[src/rtl/wb_write_queue.sv]
// ---------------------------------------------------------------------------
// wb_write_queue
//
// Writeback-side producer for the register file. Results from the
// single-cycle ALU path and the variable-latency memory/multiply path are
// buffered in a small in-order circular queue. The queue drains one entry per
// cycle through the register file's single write port. Two forwarding lookup
// ports let decode see values that are still queued and not yet written.
//
// Ports:
//   clock, reset                     clock, synchronous active-high reset
//   mem_valid_in/addr_in/data_in     memory/multiply result (older when both push)
//   mem_ready_out                    queue can take a memory result this cycle
//   alu_valid_in/addr_in/data_in     ALU result
//   alu_ready_out                    queue can take an ALU result this cycle
//   we_out/waddr_out/wdata_out       register-file write port (head entry)
//   lookupN_addr_in                  forwarding lookup address (N = 1, 2)
//   lookupN_hit_out/data_out         hit flag and youngest matching data
//   count_out/empty_out/full_out     occupancy status
// ---------------------------------------------------------------------------
module wb_write_queue #(
    parameter int DEPTH  = 4,
    parameter int DATA_W = 32,
    parameter int ADDR_W = 5
) (
    input  logic                    clock,
    input  logic                    reset,

    input  logic                    mem_valid_in,
    input  logic [ADDR_W-1:0]       mem_addr_in,
    input  logic [DATA_W-1:0]       mem_data_in,
    output logic                    mem_ready_out,

    input  logic                    alu_valid_in,
    input  logic [ADDR_W-1:0]       alu_addr_in,
    input  logic [DATA_W-1:0]       alu_data_in,
    output logic                    alu_ready_out,

    output logic                    we_out,
    output logic [ADDR_W-1:0]       waddr_out,
    output logic [DATA_W-1:0]       wdata_out,

    input  logic [ADDR_W-1:0]       lookup1_addr_in,
    output logic                    lookup1_hit_out,
    output logic [DATA_W-1:0]       lookup1_data_out,

    input  logic [ADDR_W-1:0]       lookup2_addr_in,
    output logic                    lookup2_hit_out,
    output logic [DATA_W-1:0]       lookup2_data_out,

    output logic [$clog2(DEPTH):0]  count_out,
    output logic                    empty_out,
    output logic                    full_out
);

    localparam int PTR_W = $clog2(DEPTH);
    localparam int CNT_W = PTR_W + 1;

    // Queue state
    logic [PTR_W-1:0]  head_q, head_d;
    logic [PTR_W-1:0]  tail_q, tail_d;
    logic [CNT_W-1:0]  count_q, count_d;
    logic [DEPTH-1:0]  valid_q, valid_d;
    logic [ADDR_W-1:0] addr_q [DEPTH];
    logic [DATA_W-1:0] data_q [DEPTH];

    // Handshake / control
    logic [CNT_W-1:0]  free;
    logic              mem_push;
    logic              alu_push;
    logic              pop;
    logic [PTR_W-1:0]  mem_slot;
    logic [PTR_W-1:0]  alu_slot;
    logic [PTR_W-1:0]  scan_idx;

    // Ready looks only at the registered count: a pop in this cycle frees its
    // slot for the next cycle, never the current one.
    assign free          = CNT_W'(DEPTH) - count_q;
    assign mem_ready_out = (free != '0);
    // With one slot left the memory path has priority for it.
    assign alu_ready_out = (free >= CNT_W'(2)) || ((free == CNT_W'(1)) && !mem_valid_in);

    // Writes to register 0 complete the handshake but are dropped here.
    assign mem_push = mem_valid_in && mem_ready_out && (mem_addr_in != '0);
    assign alu_push = alu_valid_in && alu_ready_out && (alu_addr_in != '0);
    assign pop      = (count_q != '0);

    // Memory entry is the older one when both push in the same cycle.
    assign mem_slot = tail_q;
    assign alu_slot = tail_q + PTR_W'(mem_push);

    // NOTE: every signal written in an always_comb block gets a default first
    // so that no path leaves it unassigned and no latch is inferred.
    always_comb begin
        head_d  = head_q + PTR_W'(pop);
        tail_d  = tail_q + PTR_W'(mem_push) + PTR_W'(alu_push);
        count_d = count_q + CNT_W'(mem_push) + CNT_W'(alu_push) - CNT_W'(pop);
        valid_d = valid_q;
        // Pushes never target the head slot while it is occupied, so the
        // order of clear and set below cannot collide.
        if (pop)      valid_d[head_q]   = 1'b0;
        if (mem_push) valid_d[mem_slot] = 1'b1;
        if (alu_push) valid_d[alu_slot] = 1'b1;
    end

    // NOTE: state registers use non-blocking assignments so every flop
    // samples the pre-edge value of its inputs, independent of block order.
    always_ff @(posedge clock) begin
        if (reset) begin
            head_q  <= '0;
            tail_q  <= '0;
            count_q <= '0;
            valid_q <= '0;
        end else begin
            head_q  <= head_d;
            tail_q  <= tail_d;
            count_q <= count_d;
            valid_q <= valid_d;
        end
    end

    // NOTE: the payload arrays are deliberately not reset; nothing reads an
    // entry unless its valid bit (or the count) says it is live.
    always_ff @(posedge clock) begin
        if (mem_push) begin
            addr_q[mem_slot] <= mem_addr_in;
            data_q[mem_slot] <= mem_data_in;
        end
        if (alu_push) begin
            addr_q[alu_slot] <= alu_addr_in;
            data_q[alu_slot] <= alu_data_in;
        end
    end

    // Drain: the head entry is presented every cycle the queue is non-empty.
    assign we_out    = pop;
    assign waddr_out = pop ? addr_q[head_q] : '0;
    assign wdata_out = pop ? data_q[head_q] : '0;

    // Forwarding: walk entries oldest to youngest from the head so that the
    // last match seen is the youngest one. The head entry being written this
    // cycle is still visible.
    always_comb begin
        lookup1_hit_out  = 1'b0;
        lookup1_data_out = '0;
        lookup2_hit_out  = 1'b0;
        lookup2_data_out = '0;
        scan_idx         = '0;
        for (int i = 0; i < DEPTH; i++) begin
            scan_idx = head_q + PTR_W'(i);
            if (valid_q[scan_idx]) begin
                if ((lookup1_addr_in != '0) && (addr_q[scan_idx] == lookup1_addr_in)) begin
                    lookup1_hit_out  = 1'b1;
                    lookup1_data_out = data_q[scan_idx];
                end
                if ((lookup2_addr_in != '0) && (addr_q[scan_idx] == lookup2_addr_in)) begin
                    lookup2_hit_out  = 1'b1;
                    lookup2_data_out = data_q[scan_idx];
                end
            end
        end
    end

    assign count_out = count_q;
    assign empty_out = (count_q == '0);
    assign full_out  = (count_q == CNT_W'(DEPTH));

endmodule
[config.mk]
export PLATFORM = asap7
export DESIGN_NAME = wb_write_queue
export DESIGN_NICKNAME = d
export VERILOG_FILES = /design/src/rtl/wb_write_queue.sv
export SDC_FILE = /design/constraint.sdc
export NUM_CORES = 1
export LEC_CHECK = 0
export ABC_AREA = 1
export BUFFER_PORTS_ARGS = -buffer_cell BUFx2_ASAP7_75t_R
export CORE_UTILIZATION = 60
export CORNER = TC
export CTS_CLUSTER_SIZE = 20
export DETAILED_ROUTE_END_ITERATION = 16
export GPL_TIMING_DRIVEN = 0
export PLACE_DENSITY_LB_ADDON = 0.12
export SYNTH_ARGS = -nofsm -noshare
export SYNTH_HDL_FRONTEND = slang
export SYNTH_SLANG_ARGS = --single-unit
[constraint.sdc]
# times in ps, capacitances in fF
create_clock -name clock -period 980 [get_ports clock]
set_input_delay 98 -clock clock [delete_from_list [all_inputs] [get_ports clock]]
set_output_delay 98 -clock clock [all_outputs]
set_load 0.5 [all_outputs]
[asap7_excerpts/config.mk]
# Excerpt of asap7/config.mk
# The design's config.mk overrides what is set with ?=.
export DONT_USE_CELLS          = *x1p*_ASAP7* *xp*_ASAP7*
export DONT_USE_CELLS          += SDF* ICG*
export MIN_ROUTING_LAYER       ?= M2
export MIN_CLK_ROUTING_LAYER   ?= M4
export MAX_ROUTING_LAYER       ?= M7
[asap7_excerpts/tech.lef]
# Excerpt of asap7/lef/asap7_tech_1x_201209.lef
LAYER M2
  TYPE ROUTING ;
  DIRECTION HORIZONTAL ;
  WIDTH 0.018 ;
  PITCH 0.045 0.036 ;
END M2
LAYER M3
  TYPE ROUTING ;
  DIRECTION VERTICAL ;
  PITCH 0.036 ;
  WIDTH 0.018 ;
END M3
LAYER M4
  TYPE ROUTING ;
  DIRECTION HORIZONTAL ;
  PITCH 0.048 ;
  WIDTH 0.024 ;
END M4
LAYER M5
  TYPE ROUTING ;
  DIRECTION VERTICAL ;
  PITCH 0.048 ;
  WIDTH 0.024 ;
END M5
LAYER M6
  TYPE ROUTING ;
  DIRECTION HORIZONTAL ;
  PITCH 0.064 ;
  WIDTH 0.032 ;
END M6
LAYER M7
  TYPE ROUTING ;
  DIRECTION VERTICAL ;
  PITCH 0.064 ;
  WIDTH 0.032 ;
  TYPE ROUTING ;
  DIRECTION VERTICAL ;
END M7
# Excerpt of asap7/lef/asap7sc7p5t_28_R_1x_220121a.lef
SITE asap7sc7p5t
  CLASS CORE ;
  SIZE 0.054 BY 0.270 ;
END asap7sc7p5t
[asap7_excerpts/setRC.tcl]
# Excerpt of asap7/setRC.tcl
# kohm/um and fF/um, for estimates until the routed wires are extracted.
set_layer_rc -layer M2 -resistance 4.62311E-02 -capacitance 1.84542E-01
set_layer_rc -layer M3 -resistance 3.63251E-02 -capacitance 1.53955E-01
set_layer_rc -layer M4 -resistance 2.03083E-02 -capacitance 1.89434E-01
set_layer_rc -layer M5 -resistance 1.93005E-02 -capacitance 1.71593E-01
set_layer_rc -layer M6 -resistance 1.18619E-02 -capacitance 1.76146E-01
set_layer_rc -layer M7 -resistance 1.25311E-02 -capacitance 1.47030E-01
set_wire_rc -signal -resistance 3.23151E-02 -capacitance 1.73323E-01
set_wire_rc -clock -resistance 5.13971E-02 -capacitance 1.44549E-01
[asap7_excerpts/cells.lib]
/* Excerpt of the cell library that the flow read, with its values unchanged. It holds, for a
   selection of cell families, the type with the most total area after synthesis (run 1). It also
   covers part of the worst setup path after synthesis (run 1). Some of that path's arcs have their
   delay table, with only the index points near the path's slews and loads. Further tables are
   examples, with their first few index points only. Units and nominal conditions, the same in each
   file, are given once. Everything else is left out. */
/* asap7/lib/NLDM/asap7sc7p5t_AO_RVT_TT_nldm_211120.lib.gz */
library (asap7sc7p5t_AO_RVT_TT_nldm_211120) {
  delay_model : table_lookup;
  capacitive_load_unit (1,ff);
  leakage_power_unit : "1pW";
  time_unit : "1ps";
  voltage_unit : "1V";
  nom_temperature : 25;
  nom_voltage : 0.7;
  operating_conditions (PVT_0P7V_25C) {
    process : 1;
    temperature : 25;
    voltage : 0.7;
  }
  cell (AO21x1_ASAP7_75t_R) {
    area : 0.08748;
    leakage_power () {
      value : 121.333;
    }
    pin (Y) {
      direction : output;
      function : "(A1 * A2) + (B)";
    }
    pin (A1) {
      direction : input;
      capacitance : 0.556025;
    }
    pin (A2) {
      direction : input;
      capacitance : 0.57002;
    }
    pin (B) {
      direction : input;
      capacitance : 0.570737;
    }
  }
}
/* asap7/lib/NLDM/asap7sc7p5t_INVBUF_RVT_TT_nldm_220122.lib.gz */
library (asap7sc7p5t_INVBUF_RVT_TT_nldm_211120) {
  lu_table_template (delay_template_7x7_x1) {
    variable_1 : input_net_transition;
    variable_2 : total_output_net_capacitance;
  }
  cell (BUFx2_ASAP7_75t_R) {
    area : 0.0729;
    pin (Y) {
      direction : output;
      function : "A";
      timing () {
        related_pin : "A";
        timing_sense : positive_unate;
        timing_type : combinational;
        cell_rise (delay_template_7x7_x1) {
          index_1 ("5, 10");
          index_2 ("1.44, 2.88, 5.76, 11.52");
          values ( \
            "17.1391, 20.4947, 26.5415, 38.1179", \
            "18.9382, 22.2233, 28.3809, 39.8884" \
          );
        }
      }
    }
    pin (A) {
      direction : input;
      capacitance : 0.534279;
    }
  }
  cell (INVx1_ASAP7_75t_R) {
    area : 0.04374;
    pin (Y) {
      direction : output;
      function : "!A";
      timing () {
        related_pin : "A";
        timing_sense : negative_unate;
        timing_type : combinational;
        cell_fall (delay_template_7x7_x1) {
          index_1 ("20, 40, 80");
          index_2 ("1.44, 2.88, 5.76, 11.52");
          values ( \
            "13.3743, 18.4017, 27.697, 46.399", \
            "17.8226, 24.5832, 35.049, 53.655", \
            "23.7179, 33.1966, 47.1425, 68.0362" \
          );
        }
      }
    }
    pin (A) {
      direction : input;
      capacitance : 0.619928;
    }
  }
}
/* asap7/lib/NLDM/asap7sc7p5t_OA_RVT_TT_nldm_211120.lib.gz */
library (asap7sc7p5t_OA_RVT_TT_nldm_211120) {
  lu_table_template (delay_template_7x7_x1) {
    variable_1 : input_net_transition;
    variable_2 : total_output_net_capacitance;
  }
  cell (OAI21x1_ASAP7_75t_R) {
    area : 0.11664;
    leakage_power () {
      value : 140.085;
    }
    pin (Y) {
      direction : output;
      function : "(!A1 * !A2) + (!B)";
      timing () {
        related_pin : "A1";
        timing_sense : negative_unate;
        timing_type : combinational;
        cell_fall (delay_template_7x7_x1) {
          index_1 ("5, 10, 20, 40");
          index_2 ("0.72, 1.44, 2.88");
          values ( \
            "7.64595, 9.78613, 13.9435", \
            "8.78214, 10.9496, 15.1471", \
            "10.4612, 12.9974, 17.48", \
            "12.9795, 16.0822, 21.3603" \
          );
        }
      }
    }
    pin (A1) {
      direction : input;
      capacitance : 1.1124;
    }
    pin (A2) {
      direction : input;
      capacitance : 0.952497;
    }
    pin (B) {
      direction : input;
      capacitance : 1.25069;
    }
  }
}
/* asap7/lib/NLDM/asap7sc7p5t_SEQ_RVT_TT_nldm_220123.lib */
library (asap7sc7p5t_SEQ_RVT_TT_nldm_220123) {
  power_lut_template (passive_power_template_7x1) {
    variable_1 : input_transition_time;
  }
  cell (DFFHQNx1_ASAP7_75t_R) {
    area : 0.2916;
    leakage_power () {
      value : 229.737;
    }
    pin (QN) {
      direction : output;
      function : "IQN";
    }
    pin (CLK) {
      direction : input;
      capacitance : 0.474736;
      internal_power () {
        when : "(!D * !QN)";
        fall_power (passive_power_template_7x1) {
          index_1 ("5, 10");
          values ( \
            "0.573837, 0.570405" \
          );
        }
      }
    }
    pin (D) {
      direction : input;
      capacitance : 0.558822;
    }
    ff (IQN,IQNN) {
      clocked_on : "CLK";
      next_state : "!D";
    }
  }
}
/* asap7/lib/NLDM/asap7sc7p5t_SIMPLE_RVT_TT_nldm_211120.lib.gz */
library (asap7sc7p5t_SIMPLE_RVT_TT_nldm_211120) {
  lu_table_template (delay_template_7x7_x1) {
    variable_1 : input_net_transition;
    variable_2 : total_output_net_capacitance;
  }
  power_lut_template (power_template_7x7_x1) {
    variable_1 : input_transition_time;
    variable_2 : total_output_net_capacitance;
  }
  cell (AND2x2_ASAP7_75t_R) {
    area : 0.08748;
    pin (Y) {
      direction : output;
      function : "(A * B)";
      timing () {
        related_pin : "A";
        timing_sense : positive_unate;
        timing_type : combinational;
        cell_rise (delay_template_7x7_x1) {
          index_1 ("20, 40");
          index_2 ("1.44, 2.88, 5.76");
          values ( \
            "23.1758, 26.7769, 33.0713", \
            "27.0086, 30.6699, 37.0588" \
          );
        }
      }
    }
    pin (A) {
      direction : input;
      capacitance : 0.483326;
    }
    pin (B) {
      direction : input;
      capacitance : 0.526322;
    }
  }
  cell (NAND2x1_ASAP7_75t_R) {
    area : 0.08748;
    leakage_power () {
      value : 91.2355;
    }
    pin (Y) {
      direction : output;
      function : "(!A) + (!B)";
    }
    pin (A) {
      direction : input;
      capacitance : 0.990183;
    }
    pin (B) {
      direction : input;
      capacitance : 0.990331;
    }
  }
  cell (NAND3x1_ASAP7_75t_R) {
    area : 0.16038;
    pin (Y) {
      direction : output;
      function : "(!A) + (!B) + (!C)";
      timing () {
        related_pin : "C";
        timing_sense : negative_unate;
        timing_type : combinational;
        cell_rise (delay_template_7x7_x1) {
          index_1 ("20, 40, 80");
          index_2 ("2.88, 5.76, 11.52");
          values ( \
            "28.6298, 40.2917, 63.1723", \
            "36.1532, 47.869, 70.7125", \
            "49.5741, 63.0494, 86.2338" \
          );
        }
      }
    }
    pin (A) {
      direction : input;
      capacitance : 1.29358;
    }
    pin (B) {
      direction : input;
      capacitance : 1.26033;
    }
    pin (C) {
      direction : input;
      capacitance : 1.208;
    }
  }
  cell (NAND3x2_ASAP7_75t_R) {
    area : 0.2916;
    pin (Y) {
      direction : output;
      function : "(!A) + (!B) + (!C)";
      timing () {
        related_pin : "A";
        timing_sense : negative_unate;
        timing_type : combinational;
        cell_fall (delay_template_7x7_x1) {
          index_1 ("5, 10, 20, 40");
          index_2 ("5.76, 11.52, 23.04");
          values ( \
            "13.4926, 21.5924, 37.7601", \
            "14.9708, 23.1265, 39.2399", \
            "18.1345, 26.3446, 42.5272", \
            "23.1942, 32.6091, 48.7852" \
          );
        }
      }
    }
    pin (A) {
      direction : input;
      capacitance : 2.64384;
    }
    pin (B) {
      direction : input;
      capacitance : 2.58437;
    }
    pin (C) {
      direction : input;
      capacitance : 2.38467;
    }
  }
  cell (NOR2x1_ASAP7_75t_R) {
    area : 0.08748;
    leakage_power () {
      value : 82.0628;
    }
    pin (Y) {
      direction : output;
      function : "(!A * !B)";
      timing () {
        related_pin : "B";
        timing_sense : negative_unate;
        timing_type : combinational;
        cell_rise (delay_template_7x7_x1) {
          index_1 ("10, 20, 40");
          index_2 ("2.88, 5.76");
          values ( \
            "18.3724, 29.6078", \
            "21.623, 32.8967", \
            "27.8606, 39.4473" \
          );
        }
      }
      internal_power () {
        related_pin : "B";
        rise_power (power_template_7x7_x1) {
          index_1 ("5, 10, 20");
          index_2 ("0.72, 1.44");
          values ( \
            "0.228081, 0.232551", \
            "0.22085, 0.227728", \
            "0.215885, 0.21955" \
          );
        }
      }
    }
    pin (A) {
      direction : input;
      capacitance : 1.00136;
    }
    pin (B) {
      direction : input;
      capacitance : 1.01718;
    }
  }
}
The excerpt's cells in the synthesized netlist (run 1)
{"lib_cell": "DFFHQNx1", "n": 159, "total_area_um2": 46.364}
{"lib_cell": "NOR2x1", "n": 455, "total_area_um2": 39.803}
{"lib_cell": "OAI21x1", "n": 237, "total_area_um2": 27.644}
{"lib_cell": "AO21x1", "n": 283, "total_area_um2": 24.757}
{"lib_cell": "NAND2x1", "n": 269, "total_area_um2": 23.532}
{"lib_cell": "AND2x2", "n": 113, "total_area_um2": 9.885}
{"lib_cell": "BUFx2", "n": 134, "total_area_um2": 9.769}
{"lib_cell": "INVx1", "n": 110, "total_area_um2": 4.811}
{"lib_cell": "NAND3x1", "n": 12, "total_area_um2": 1.925}
{"lib_cell": "NAND3x2", "n": 6, "total_area_um2": 1.750}
{"lib_cell": "types not in the excerpt (23)", "n": 545, "total_area_um2": 75.116}
{"lib_cell": "total", "n": 2323, "total_area_um2": 265.356}

Cell delays on the worst setup path before layout (run 1)
Ideal clock, no wire load.
{"block": "synth_launch", "path_type": "in2out", "port_arrival_ps": 98.0}
{"lib_cell": "BUFx2", "arc": "A -> Y", "edge_in_out": "rise -> rise", "input_slew_ps": 0.0, "fanout": 4, "output_load_fF": 4.25, "arc_delay_ps": 21.6, "out_arrival_ps": 119.6}
{"lib_cell": "INVx1", "arc": "A -> Y", "edge_in_out": "rise -> fall", "input_slew_ps": 22.5, "fanout": 5, "output_load_fF": 5.75, "arc_delay_ps": 28.6, "out_arrival_ps": 148.2}
{"lib_cell": "NAND3x1", "arc": "C -> Y", "edge_in_out": "fall -> rise", "input_slew_ps": 41.4, "fanout": 4, "output_load_fF": 4.99, "arc_delay_ps": 45.3, "out_arrival_ps": 193.4}
{"lib_cell": "OAI21x1", "arc": "B -> Y", "edge_in_out": "rise -> fall", "input_slew_ps": 59.9, "fanout": 1, "output_load_fF": 1.01, "arc_delay_ps": 20.0, "out_arrival_ps": 213.4}
{"lib_cell": "NOR2x1", "arc": "B -> Y", "edge_in_out": "fall -> rise", "input_slew_ps": 22.2, "fanout": 2, "output_load_fF": 3.12, "arc_delay_ps": 23.3, "out_arrival_ps": 236.6}
{"lib_cell": "AND2x2", "arc": "A -> Y", "edge_in_out": "rise -> rise", "input_slew_ps": 33.0, "fanout": 1, "output_load_fF": 2.64, "arc_delay_ps": 28.7, "out_arrival_ps": 265.3}
{"lib_cell": "NAND3x2", "arc": "A -> Y", "edge_in_out": "rise -> fall", "input_slew_ps": 17.5, "fanout": 6, "output_load_fF": 6.76, "arc_delay_ps": 18.8, "out_arrival_ps": 284.1}
{"lib_cell": "BUFx4f", "arc": "A -> Y", "edge_in_out": "fall -> fall", "input_slew_ps": 28.6, "fanout": 10, "output_load_fF": 12.51, "arc_delay_ps": 34.7, "out_arrival_ps": 318.8}
{"lib_cell": "OAI21x1", "arc": "B -> Y", "edge_in_out": "fall -> rise", "input_slew_ps": 25.7, "fanout": 1, "output_load_fF": 1.11, "arc_delay_ps": 12.4, "out_arrival_ps": 331.2}
{"lib_cell": "OAI21x1", "arc": "A1 -> Y", "edge_in_out": "rise -> fall", "input_slew_ps": 19.7, "fanout": 1, "output_load_fF": 0.99, "arc_delay_ps": 11.4, "out_arrival_ps": 342.6}
{"lib_cell": "NAND2x1", "arc": "B -> Y", "edge_in_out": "fall -> rise", "input_slew_ps": 14.4, "fanout": 1, "output_load_fF": 0.50, "arc_delay_ps": 10.6, "out_arrival_ps": 353.1}
{"block": "synth_path_end", "arrival_ps": 353.1, "required_ps": 882.0, "setup_slack_ps": 528.9}

==> impl_metrics.ini, run 1 <==
[critical_path]
critPathKind = register to primary output
critPathBufInv = 5
arrival_ps = 528
crit_slowest_cell = BUFx2
end_kind = primary output
critPathCapture = lookup2_data_out[7]
rr_worst_depth = 11
r2r_end = data_q[1][18]$_DFFE_PP_
cpPeakStageDelay_ps = 56
crit_family = buffers and inverters
cp_max_fo = 10
crit_start = head_q[0]$_SDFF_PP0_
critical_path_depth = 14
start_kind = register
crit_path_cell_trace = BUFx6f -> BUFx3 -> BUFx3 -> AND2x2 -> OAI21x1 -> AOI21x1 -> NOR2x1 -> NOR2x1 -> NAND3x1 -> BUFx2 -> AOI211x1 -> OAI21x1 -> NAND2x1 -> BUFx2
worst-r2r-setup-slack_ps = 565
cp.required_ps = 882
r2r-start = count_out[2]$_SDFF_PP0_

[cells_and_area]
syn_to_final_growth_pct = 9.13
n_fill_cell = 2455
fin_cells = 2696
diodes = 0
multiInputGateArea_sq_um = 196
register_area_sq_um = 46.4
final_nets = 2619
finish.utilization_pct = 66.5
drive_above_1_share_pct = 23.0

[timing]
hold_viol = 0
tns_ps = 0
rsz0062_at_grt = no
slew_headroom_pct = 68.8
setup-violations-final = 0
finalCritPeriodShare_pct = 63.9
max_freq_ghz = 1.60
period_needed_ps = 626
tightest_slew_ps = 100
final_max_slew_viol_count = 0
finalClockSkew_ps = 8.73

[synthesis]
synthesis.nets = 2413
yosysWarnings = 1
syn_area_sq_um = 265
ys_seq_elements = 159
ys_seq_area_share_pct = 17.5
synth.avg_cell_area_sq_um = 0.114
synth_cell_types = 33
async_flop_share_pct = 0
synth_ff_type = DFFHQNx1
postSynthCellCount = 2323

[route]
first_iter_violations = 373
maxUsedRoutingLayer = M7
route.m4.wl_um = 1360
dr.pass1.iters = 4
wl_m2_um = 2810
avgRoutedWirePerCell_um = 3.07
wl_um = 8270
avgViaCountPerCell = 8.51
ant_nets = 0
drc = 0
vias = 22943
dr_wl_m3_um = 3820

[clock_network]
clk_pin_slew_ps = 18
postCtsSetupRepairBufs = 0
clk_latency_ps = 94
postCtsResizedCells = 0
cts_tree = done
clockBufferDepth = 2
cts.htree.levels = 4
holdBufCountCts = 0
root_buffer = BUFx4
cts_buffers = 17
cts.sink_count = 159

[grt]
grt.total_usage_pct = 18.5
grt_pass1_wl_um = 12000
grt_pass1_vias = 20749
grt_max_degree = 17
gr-total-overflow = 0

[power_and_ir_drop]
peakVddDrop_v = 0.00366
seqPwrFrac_pct = 18.8
p_sw_share_pct = 54.3
power.density_nw_per_um2 = 9020
p_comb_share_pct = 74.0
fin_total_pwr_w = 0.00261
p_switching_w = 0.00142
power.internal_w = 0.00119
power.leakage_nw = 252
clockPowerShare_pct = 7.2

[floorplanning]
rows = 77
dieArea_sq_um = 530
coreArea_sq_um = 436
io_pins = 199
dieHeight_um = 23.0
floorplan.initialDensity_pct = 60.9
die_w_um = 23.0

[placed_design]
placed_cells = 2664
hpwlAfterDp_um = 6430
portBuffers = 187
place.gp.congestion = 0.654

[run]
maxCapViolCount = 0

[min_path]
hold_path_class = input pin to register

[run_status]
outcome = finished, final reports clean
-- cell usage in the layout, fill, tap and decap left out, drive strengths merged --
cell type / Yosys / layout
OR2: 1 / 1
AOI21: 92 / 92
AND2: 113 / 113
NAND3: 18 / 18
AOI211: 64 / 64
NAND2: 273 / 273
OR4: 1 / 1
INV: 113 / 120
OAI22: 69 / 69
CKINVDC: 0 / 3
DFFHQN: 159 / 159
AND3: 21 / 21
OR5: 1 / 1
OAI21: 237 / 237
XNOR2: 1 / 1
AOI22: 113 / 113
NOR2: 461 / 461
OA21: 15 / 15
XOR2: 8 / 8
OR3: 4 / 4
BUF: 209 / 418
NOR3: 65 / 65
AO21: 283 / 283
FA: 2 / 2
-- cell families after synthesis --
group	share of synthesized area, %
and+or+nand+nor	34.4
AOI/OAI and AO/OA	38.6
buffers and inverters	8.84
DFF	17.5
xor gates and xnor gates	0.549
adders and majority gates	0.154
-- worst register-to-register path: cells and delay by family, from the launching register on --
family / cells / stage delay [ps]
AND/OR/NAND/NOR: 5 / 149
flip-flops: 1 / 66
AO/OA/AOI/OAI: 2 / 44
buffers and inverters: 3 / 89
XOR/XNOR: 1 / 47
-- cells in the mapped netlist (2+ instances only) --
library cell,count,share of area [%]
OAI21x1,237,10
AND3x1,21,0.69
BUFx2,134,3.7
NAND2x2,4,0.22
AOI22x1,113,6.2
INVx1,110,1.8
AOI211x1,64,4.2
OA21x2,15,0.58
NAND3x1,12,0.73
BUFx6f,21,1.2
OAI22x1,69,3.8
BUFx3,29,0.96
XOR2x2,8,0.48
NAND2x1,269,8.9
NOR2x2,6,0.33
NOR2x1,455,15
NAND3x2,6,0.66
DFFHQNx1,159,17
AOI21x1,92,4.0
FAx1,2,0.15
OR3x1,4,0.13
AND2x2,113,3.7
AO21x1,283,9.3
NOR3x1,65,3.9
BUFx4f,24,1.1
-- area by class of cell --
cell class	instances	area share, %
clock buffers	22	1.52
multi-input cells	1842	67.5
clock inverters	10	0.584
plain buffers	209	6.36
repair buffers	187	4.71
well taps	154	1.55
flip-flops and latches	159	16.0
inverters	113	1.74
-- stage by stage --
| step | instance area, sq um | setup WS (ps) | hold WS (ps) |
|---|---|---|---|
| after floorplan | 265 | 529 | 52.9 |
| after global placement | 283 | 448 | 55.3 |
| final | 290 | 354 | 24.4 |
| after global routing | 290 | 335 | 20.1 |
| after CTS | 290 | 359 | 21.4 |
| after detailed placement | 283 | 445 | 55.8 |
-- state kept, by name (all words and copies together), names as in the netlist --
signal / cells
data_q: 128
head_q: 2
mem_slot: 2
addr_q: 20
valid_q: 4
count_out: 3
-- how the worst min path moves through the flow --
stage	start	to	slack (ps)	cells after the start
2_1_floorplan	data_q[2][31]$_DFFE_PP_	data_q[2][31]$_DFFE_PP_	53	1
3_3_place_gp	data_q[3][12]$_DFFE_PP_	data_q[3][12]$_DFFE_PP_	55	1
3_5_place_dp	data_q[3][10]$_DFFE_PP_	data_q[3][10]$_DFFE_PP_	56	1
4_1_cts	reset	valid_q[2]$_SDFF_PP0_	21	2
5_1_grt	reset	valid_q[2]$_SDFF_PP0_	20	2
6_report	reset	valid_q[2]$_SDFF_PP0_	24	2
-- routing by layer --
layer / GRT usage, % / up-vias
M1: - / 8292
M7: 0.169 / -
M3: 35.8 / 2050
M4: 7.55 / 256
M6: 0.0349 / 5
M5: 4.44 / 15
M2: 42.4 / 12325
-- power by group through the flow --
stage / sequential [W] / combinational, W / clock, W
after floorplan: 0.000479 / 0.00158 / 0
after global placement: 0.000495 / 0.00188 / 0
after detailed placement: 0.000498 / 0.00190 / 0
after CTS: 0.000490 / 0.00191 / 0.000187
after global routing: 0.000498 / 0.00199 / 0.000193
final: 0.000492 / 0.00193 / 0.000187
(Power assumes the default switching activity.)
==> inputs of run 2 (changes only) <==
clock period = 650 ps   (was 980 ps; I/O delays follow)
==> impl_metrics.ini, run 2 (synthesis gave the netlist of run 1 again) <==
[cells_and_area]
fin_cells = 2775
register_area_sq_um = 46.4
top_regs = data_q: 128 flops, addr_q: 20 flops, valid_q: 4 flops
drive_above_1_share_pct = 25.3
syn_to_final_growth_pct = 11.3
largest_reg_flops = 128
final_nets = 2698
final_common_cell = NOR2x1
top_register = data_q
finish.utilization_pct = 67.8
diodes = 0
layout_common_cells = NOR2x1, BUFx2, AO21x1, NAND2x1, OAI21x1
n_fill_cell = 2436
multiInputGateArea_sq_um = 196

[clock_network]
postCtsResizedCells = 0
cts.htree.levels = 4
cts_tree = done
root_buffer = BUFx4
cts_buffers = 17
cts.sink_count = 159
clk_pin_slew_ps = 18
clk_latency_ps = 93
clockBufferDepth = 2

[run_status]
outcome = finished, final reports clean

[power_and_ir_drop]
seqPwrFrac_pct = 18.7
p_switching_w = 0.00214
peakVddDrop_v = 0.00534
power.density_nw_per_um2 = 13400
p_comb_share_pct = 74.1
p_sw_share_pct = 54.1
power.leakage_nw = 257
power.internal_w = 0.00181
clockPowerShare_pct = 7.1

[critical_path]
crit_path_cell_trace = BUFx6f -> BUFx3 -> BUFx3 -> AND2x2 -> OAI21x1 -> AOI21x1 -> NOR2x1 -> NOR2x1 -> NAND3x1 -> BUFx2 -> AOI211x1 -> OAI21x1 -> NAND2x1 -> BUFx2
start_kind = register
critPathBufInv = 5
cp.required_ps = 585
cp_max_fo = 10
arrival_ps = 529
end_kind = primary output
crit_family = buffers and inverters
crit_slowest_cell = BUFx2
critPathKind = register to primary output
cpPeakStageDelay_ps = 58

[grt]
grt_max_degree = 17
use_m3_pct = 36.2
grt.total_usage_pct = 18.6
grt_pass1_vias = 20999
grtUsagem4_pct = 7.54
busiest_layer = M2
use_m2_pct = 42.6
gr-total-overflow = 0
grt_pass1_wl_um = 12100

[placed_design]
placed_cells = 2664
place.gp.congestion = 0.654
portBuffers = 187
post-place-ws_ps = 163
hpwlAfterDp_um = 6430

[timing]
hold_viol = 0
fin_ws_ps = 56.5
tightest_slew_ps = 99.0
setup-violations-final = 0
period_needed_ps = 594
finalClockSkew_ps = 7.97
tns_ps = 0
rsz0062_at_grt = no
max_freq_ghz = 1.68
slew_headroom_pct = 69.1
finalCritPeriodShare_pct = 91.3
final_max_slew_viol_count = 0

[floorplanning]
dieHeight_um = 23.0
rows = 77
floorplan.initialDensity_pct = 60.9
dieArea_sq_um = 530
die_w_um = 23.0
io_pins = 199
coreArea_sq_um = 436

[route]
avgRoutedWirePerCell_um = 3.01
wl_um = 8350
drc = 0
dr.pass1.iters = 4
ant_nets = 0
avgViaCountPerCell = 8.44
vias = 23412
first_iter_violations = 371

[min_path]
hold_path_class = input pin to register

[run]
maxCapViolCount = 0
[run 2: cell type report]
type,instances,area share (%)
repair buffers,266,6.57
well taps,154,1.52
multi-input cells,1842,66.2
inverters,113,1.70
plain buffers,209,6.24
clock inverters,10,0.573
flip-flops and latches,159,15.7
clock buffers,22,1.49
[run 2: power by group through the flow]
| stage | registers, W | clock network, W | logic (W) |
|---|---|---|---|
| finish | 0.000742 | 0.000283 | 0.00293 |
| global route | 0.000751 | 0.000291 | 0.00302 |
| CTS | 0.000739 | 0.000282 | 0.00289 |
| detailed placement | 0.000750 | 0 | 0.00287 |
| global placement | 0.000746 | 0 | 0.00284 |
| floorplan | 0.000723 | 0 | 0.00239 |
[run 2: what timing repair did]
action,in CTS,in global routing
hold buffers,65,14
setup buffers,0,0
hold endpoints to repair,101,27
[run 2: metal layers]
metal	wire [um]	vias to the layer above
M7	8	-
M6	12	5
M5	278	15
M4	1390	295
M3	3860	2128
M2	2810	12519
M1	-	8450
[run 2: final timing paths]
kind / from / end / slack [ps] / depth (start not counted)
worst min-delay path: mem_data_in[20] / data_q[0][20]$_DFFE_PP_ / 6 / 3
worst max-delay path: head_q[0]$_SDFF_PP0_ / lookup2_data_out[17] / 56 / 14
worst max register to register: count_out[2]$_SDFF_PP0_ / data_q[1][18]$_DFFE_PP_ / 235 / 11
worst min register to register: data_q[2][13]$_DFFE_PP_ / data_q[2][13]$_DFFE_PP_ / 56 / 1
[run 2: per-stage QoR]
step           hold slack (ps)  instance area [sq um]  total power (W)
2_1_floorplan             52.9                    265          0.00311
3_3_place_gp              55.3                    283          0.00358
3_5_place_dp              55.8                    283          0.00362
4_1_cts                0.00991                    294          0.00391
5_1_grt                  0.220                    295          0.00406
6_report                  5.56                    295          0.00396
[run 2: worst min-delay path, stage by stage]
cell and delay (ps):
BUFx2 22, AOI22x1 14, NAND2x1 8
==> inputs of run 3 (changes only) <==
CORE_UTILIZATION = 50   (was 60)
GPL_ROUTABILITY_DRIVEN = 0   (was not set)
==> impl_metrics.ini, run 3 (synthesis gave the netlist of run 1 again) <==
[cells_and_area]
final_common_cell = NOR2x1
top_regs = data_q: 128 flops, addr_q: 20 flops, valid_q: 4 flops
final_area_sq_um = 292
syn_to_final_growth_pct = 9.98
top_register = data_q
finish.utilization_pct = 55.3
layout_common_cells = NOR2x1, BUFx2, AO21x1, NAND2x1, OAI21x1
final_nets = 2620
drive_above_1_share_pct = 22.9
largest_reg_flops = 128
n_fill_cell = 2968
diodes = 0
fin_cells = 2711
multiInputGateArea_sq_um = 196
register_area_sq_um = 46.4

[timing]
tns_ps = 0
setup-violations-final = 0
hold_viol = 0
finalClockSkew_ps = 10.8
period_needed_ps = 588
hold_slack_ps = 4.37
finalCritPeriodShare_pct = 90.5
rsz0062_at_grt = no
max_freq_ghz = 1.70
tightest_slew_ps = 99.4
final_max_slew_viol_count = 0
slew_headroom_pct = 68.9

[critical_path]
worst-r2r-setup-slack_ps = 242
r2r_end = addr_q[3][4]$_DFFE_PP_
r2r-start = count_out[2]$_SDFF_PP0_
critPathKind = register to primary output
cp_max_fo = 10
arrival_ps = 523
rr_worst_depth = 12
cp.required_ps = 585
end_kind = primary output
start_kind = register

[clock_network]
cts.sink_count = 159
root_buffer = BUFx8
cts_tree = done
clockBufferDepth = 2
clk_latency_ps = 86
cts_buffers = 17
cts.htree.levels = 4
clk_pin_slew_ps = 14
postCtsSetupRepairBufs = 0

[placed_design]
portBuffers = 187
placed_cells = 2680
hpwlAfterDp_um = 6700
placed_cell_area_sq_um = 284

[floorplanning]
dieArea_sq_um = 627
rows = 85
dieHeight_um = 25.0
floorplan.initialDensity_pct = 50.3
die_w_um = 25.0
coreArea_sq_um = 528
io_pins = 199

[grt]
gr-total-overflow = 0
grt_pass1_vias = 20423
grt_max_degree = 17
grt.total_usage_pct = 16.4
grt_pass1_wl_um = 12300

[route]
first_iter_violations = 225
vias = 22870
ant_nets = 0
drc = 0
avgRoutedWirePerCell_um = 3.18
wl_um = 8630
dr.pass1.iters = 5
avgViaCountPerCell = 8.44

[run_status]
outcome = finished, final reports clean

[min_path]
worstHoldPathCells = 3
min_from = alu_data_in[5]
hold_path_class = input pin to register
worstHoldEndpoint = data_q[0][5]$_DFFE_PP_

[power_and_ir_drop]
peakVddDrop_v = 0.00513
power.leakage_nw = 256
power.density_nw_per_um2 = 13900

[run]
maxCapViolCount = 0
## run 3: changes by cell type in the layout (fill, tap and decap cells not counted), sizes merged
cell	change
BUF	-75
INV	-2
CKINVDC	-3
## run 3: per-stage QoR
step,worst slack (ps),power (W)
finish,61.6,0.00405
floorplan,248,0.00311
detailed placement,159,0.00364
CTS,65.4,0.00402
global route,47.8,0.00417
global placement,164,0.00361
## run 3: where the power goes
group / leakage [nW] / switching (W) / internal (W)
Combinational: 207 / 0.00185 / 0.00107
Sequential: 36.5 / 0.000162 / 0.000583
Clock: 12.1 / 0.000133 / 0.000247
Total: 256 / 0.00215 / 0.00190
## run 3: what timing repair did
item                      4_1_cts  5_1_grt
gates resized for setup         0        0
hold buffers                    1        0
hold endpoints to repair        3        0
## run 3: layout make-up
class / count / share of cell area, %
sequential: 159 / 15.9
tap: 170 / 1.70
multi-input combinational: 1842 / 67.0
buffer: 209 / 6.31
clock buffer: 25 / 2.54
timing repair buffer: 188 / 4.70
clock inverter: 5 / 0.135
inverter: 113 / 1.72
## run 3: worst max-delay path, stage by stage (launching register included)
cell and delay (ps):
DFFHQNx1 53, BUFx6f 26, BUFx3 34, BUFx3 38
NOR2x1 24, OAI21x1 26, AOI21x1 17, NOR2x1 14
NOR2x1 14, NAND3x1 41, BUFx2 59, AOI211x1 26
OAI21x1 19, NAND2x1 13, BUFx2 21
## run 3: worst max-delay path by stage
| stage | slack (ps) | end | start |
|---|---|---|---|
| after floorplan | 248 | lookup1_data_out[12] | head_q[0]$_SDFF_PP0_ |
| after global placement | 164 | lookup1_data_out[8] | head_q[0]$_SDFF_PP0_ |
| after detailed placement | 159 | lookup1_data_out[8] | head_q[0]$_SDFF_PP0_ |
| after CTS | 65 | lookup1_data_out[8] | head_q[0]$_SDFF_PP0_ |
| after global routing | 48 | lookup1_data_out[9] | head_q[0]$_SDFF_PP0_ |
| final | 62 | lookup1_data_out[8] | head_q[0]$_SDFF_PP0_ |
## run 3: layer usage
layer  GRT usage [%]  share of wire, %  wire length (um)
M7                 0                 0                 0
M6                 0             0.012                 1
M5              2.82               2.2               189
M4              5.89                14              1210
M3              32.5                47              4050
M2              38.9                37              3180
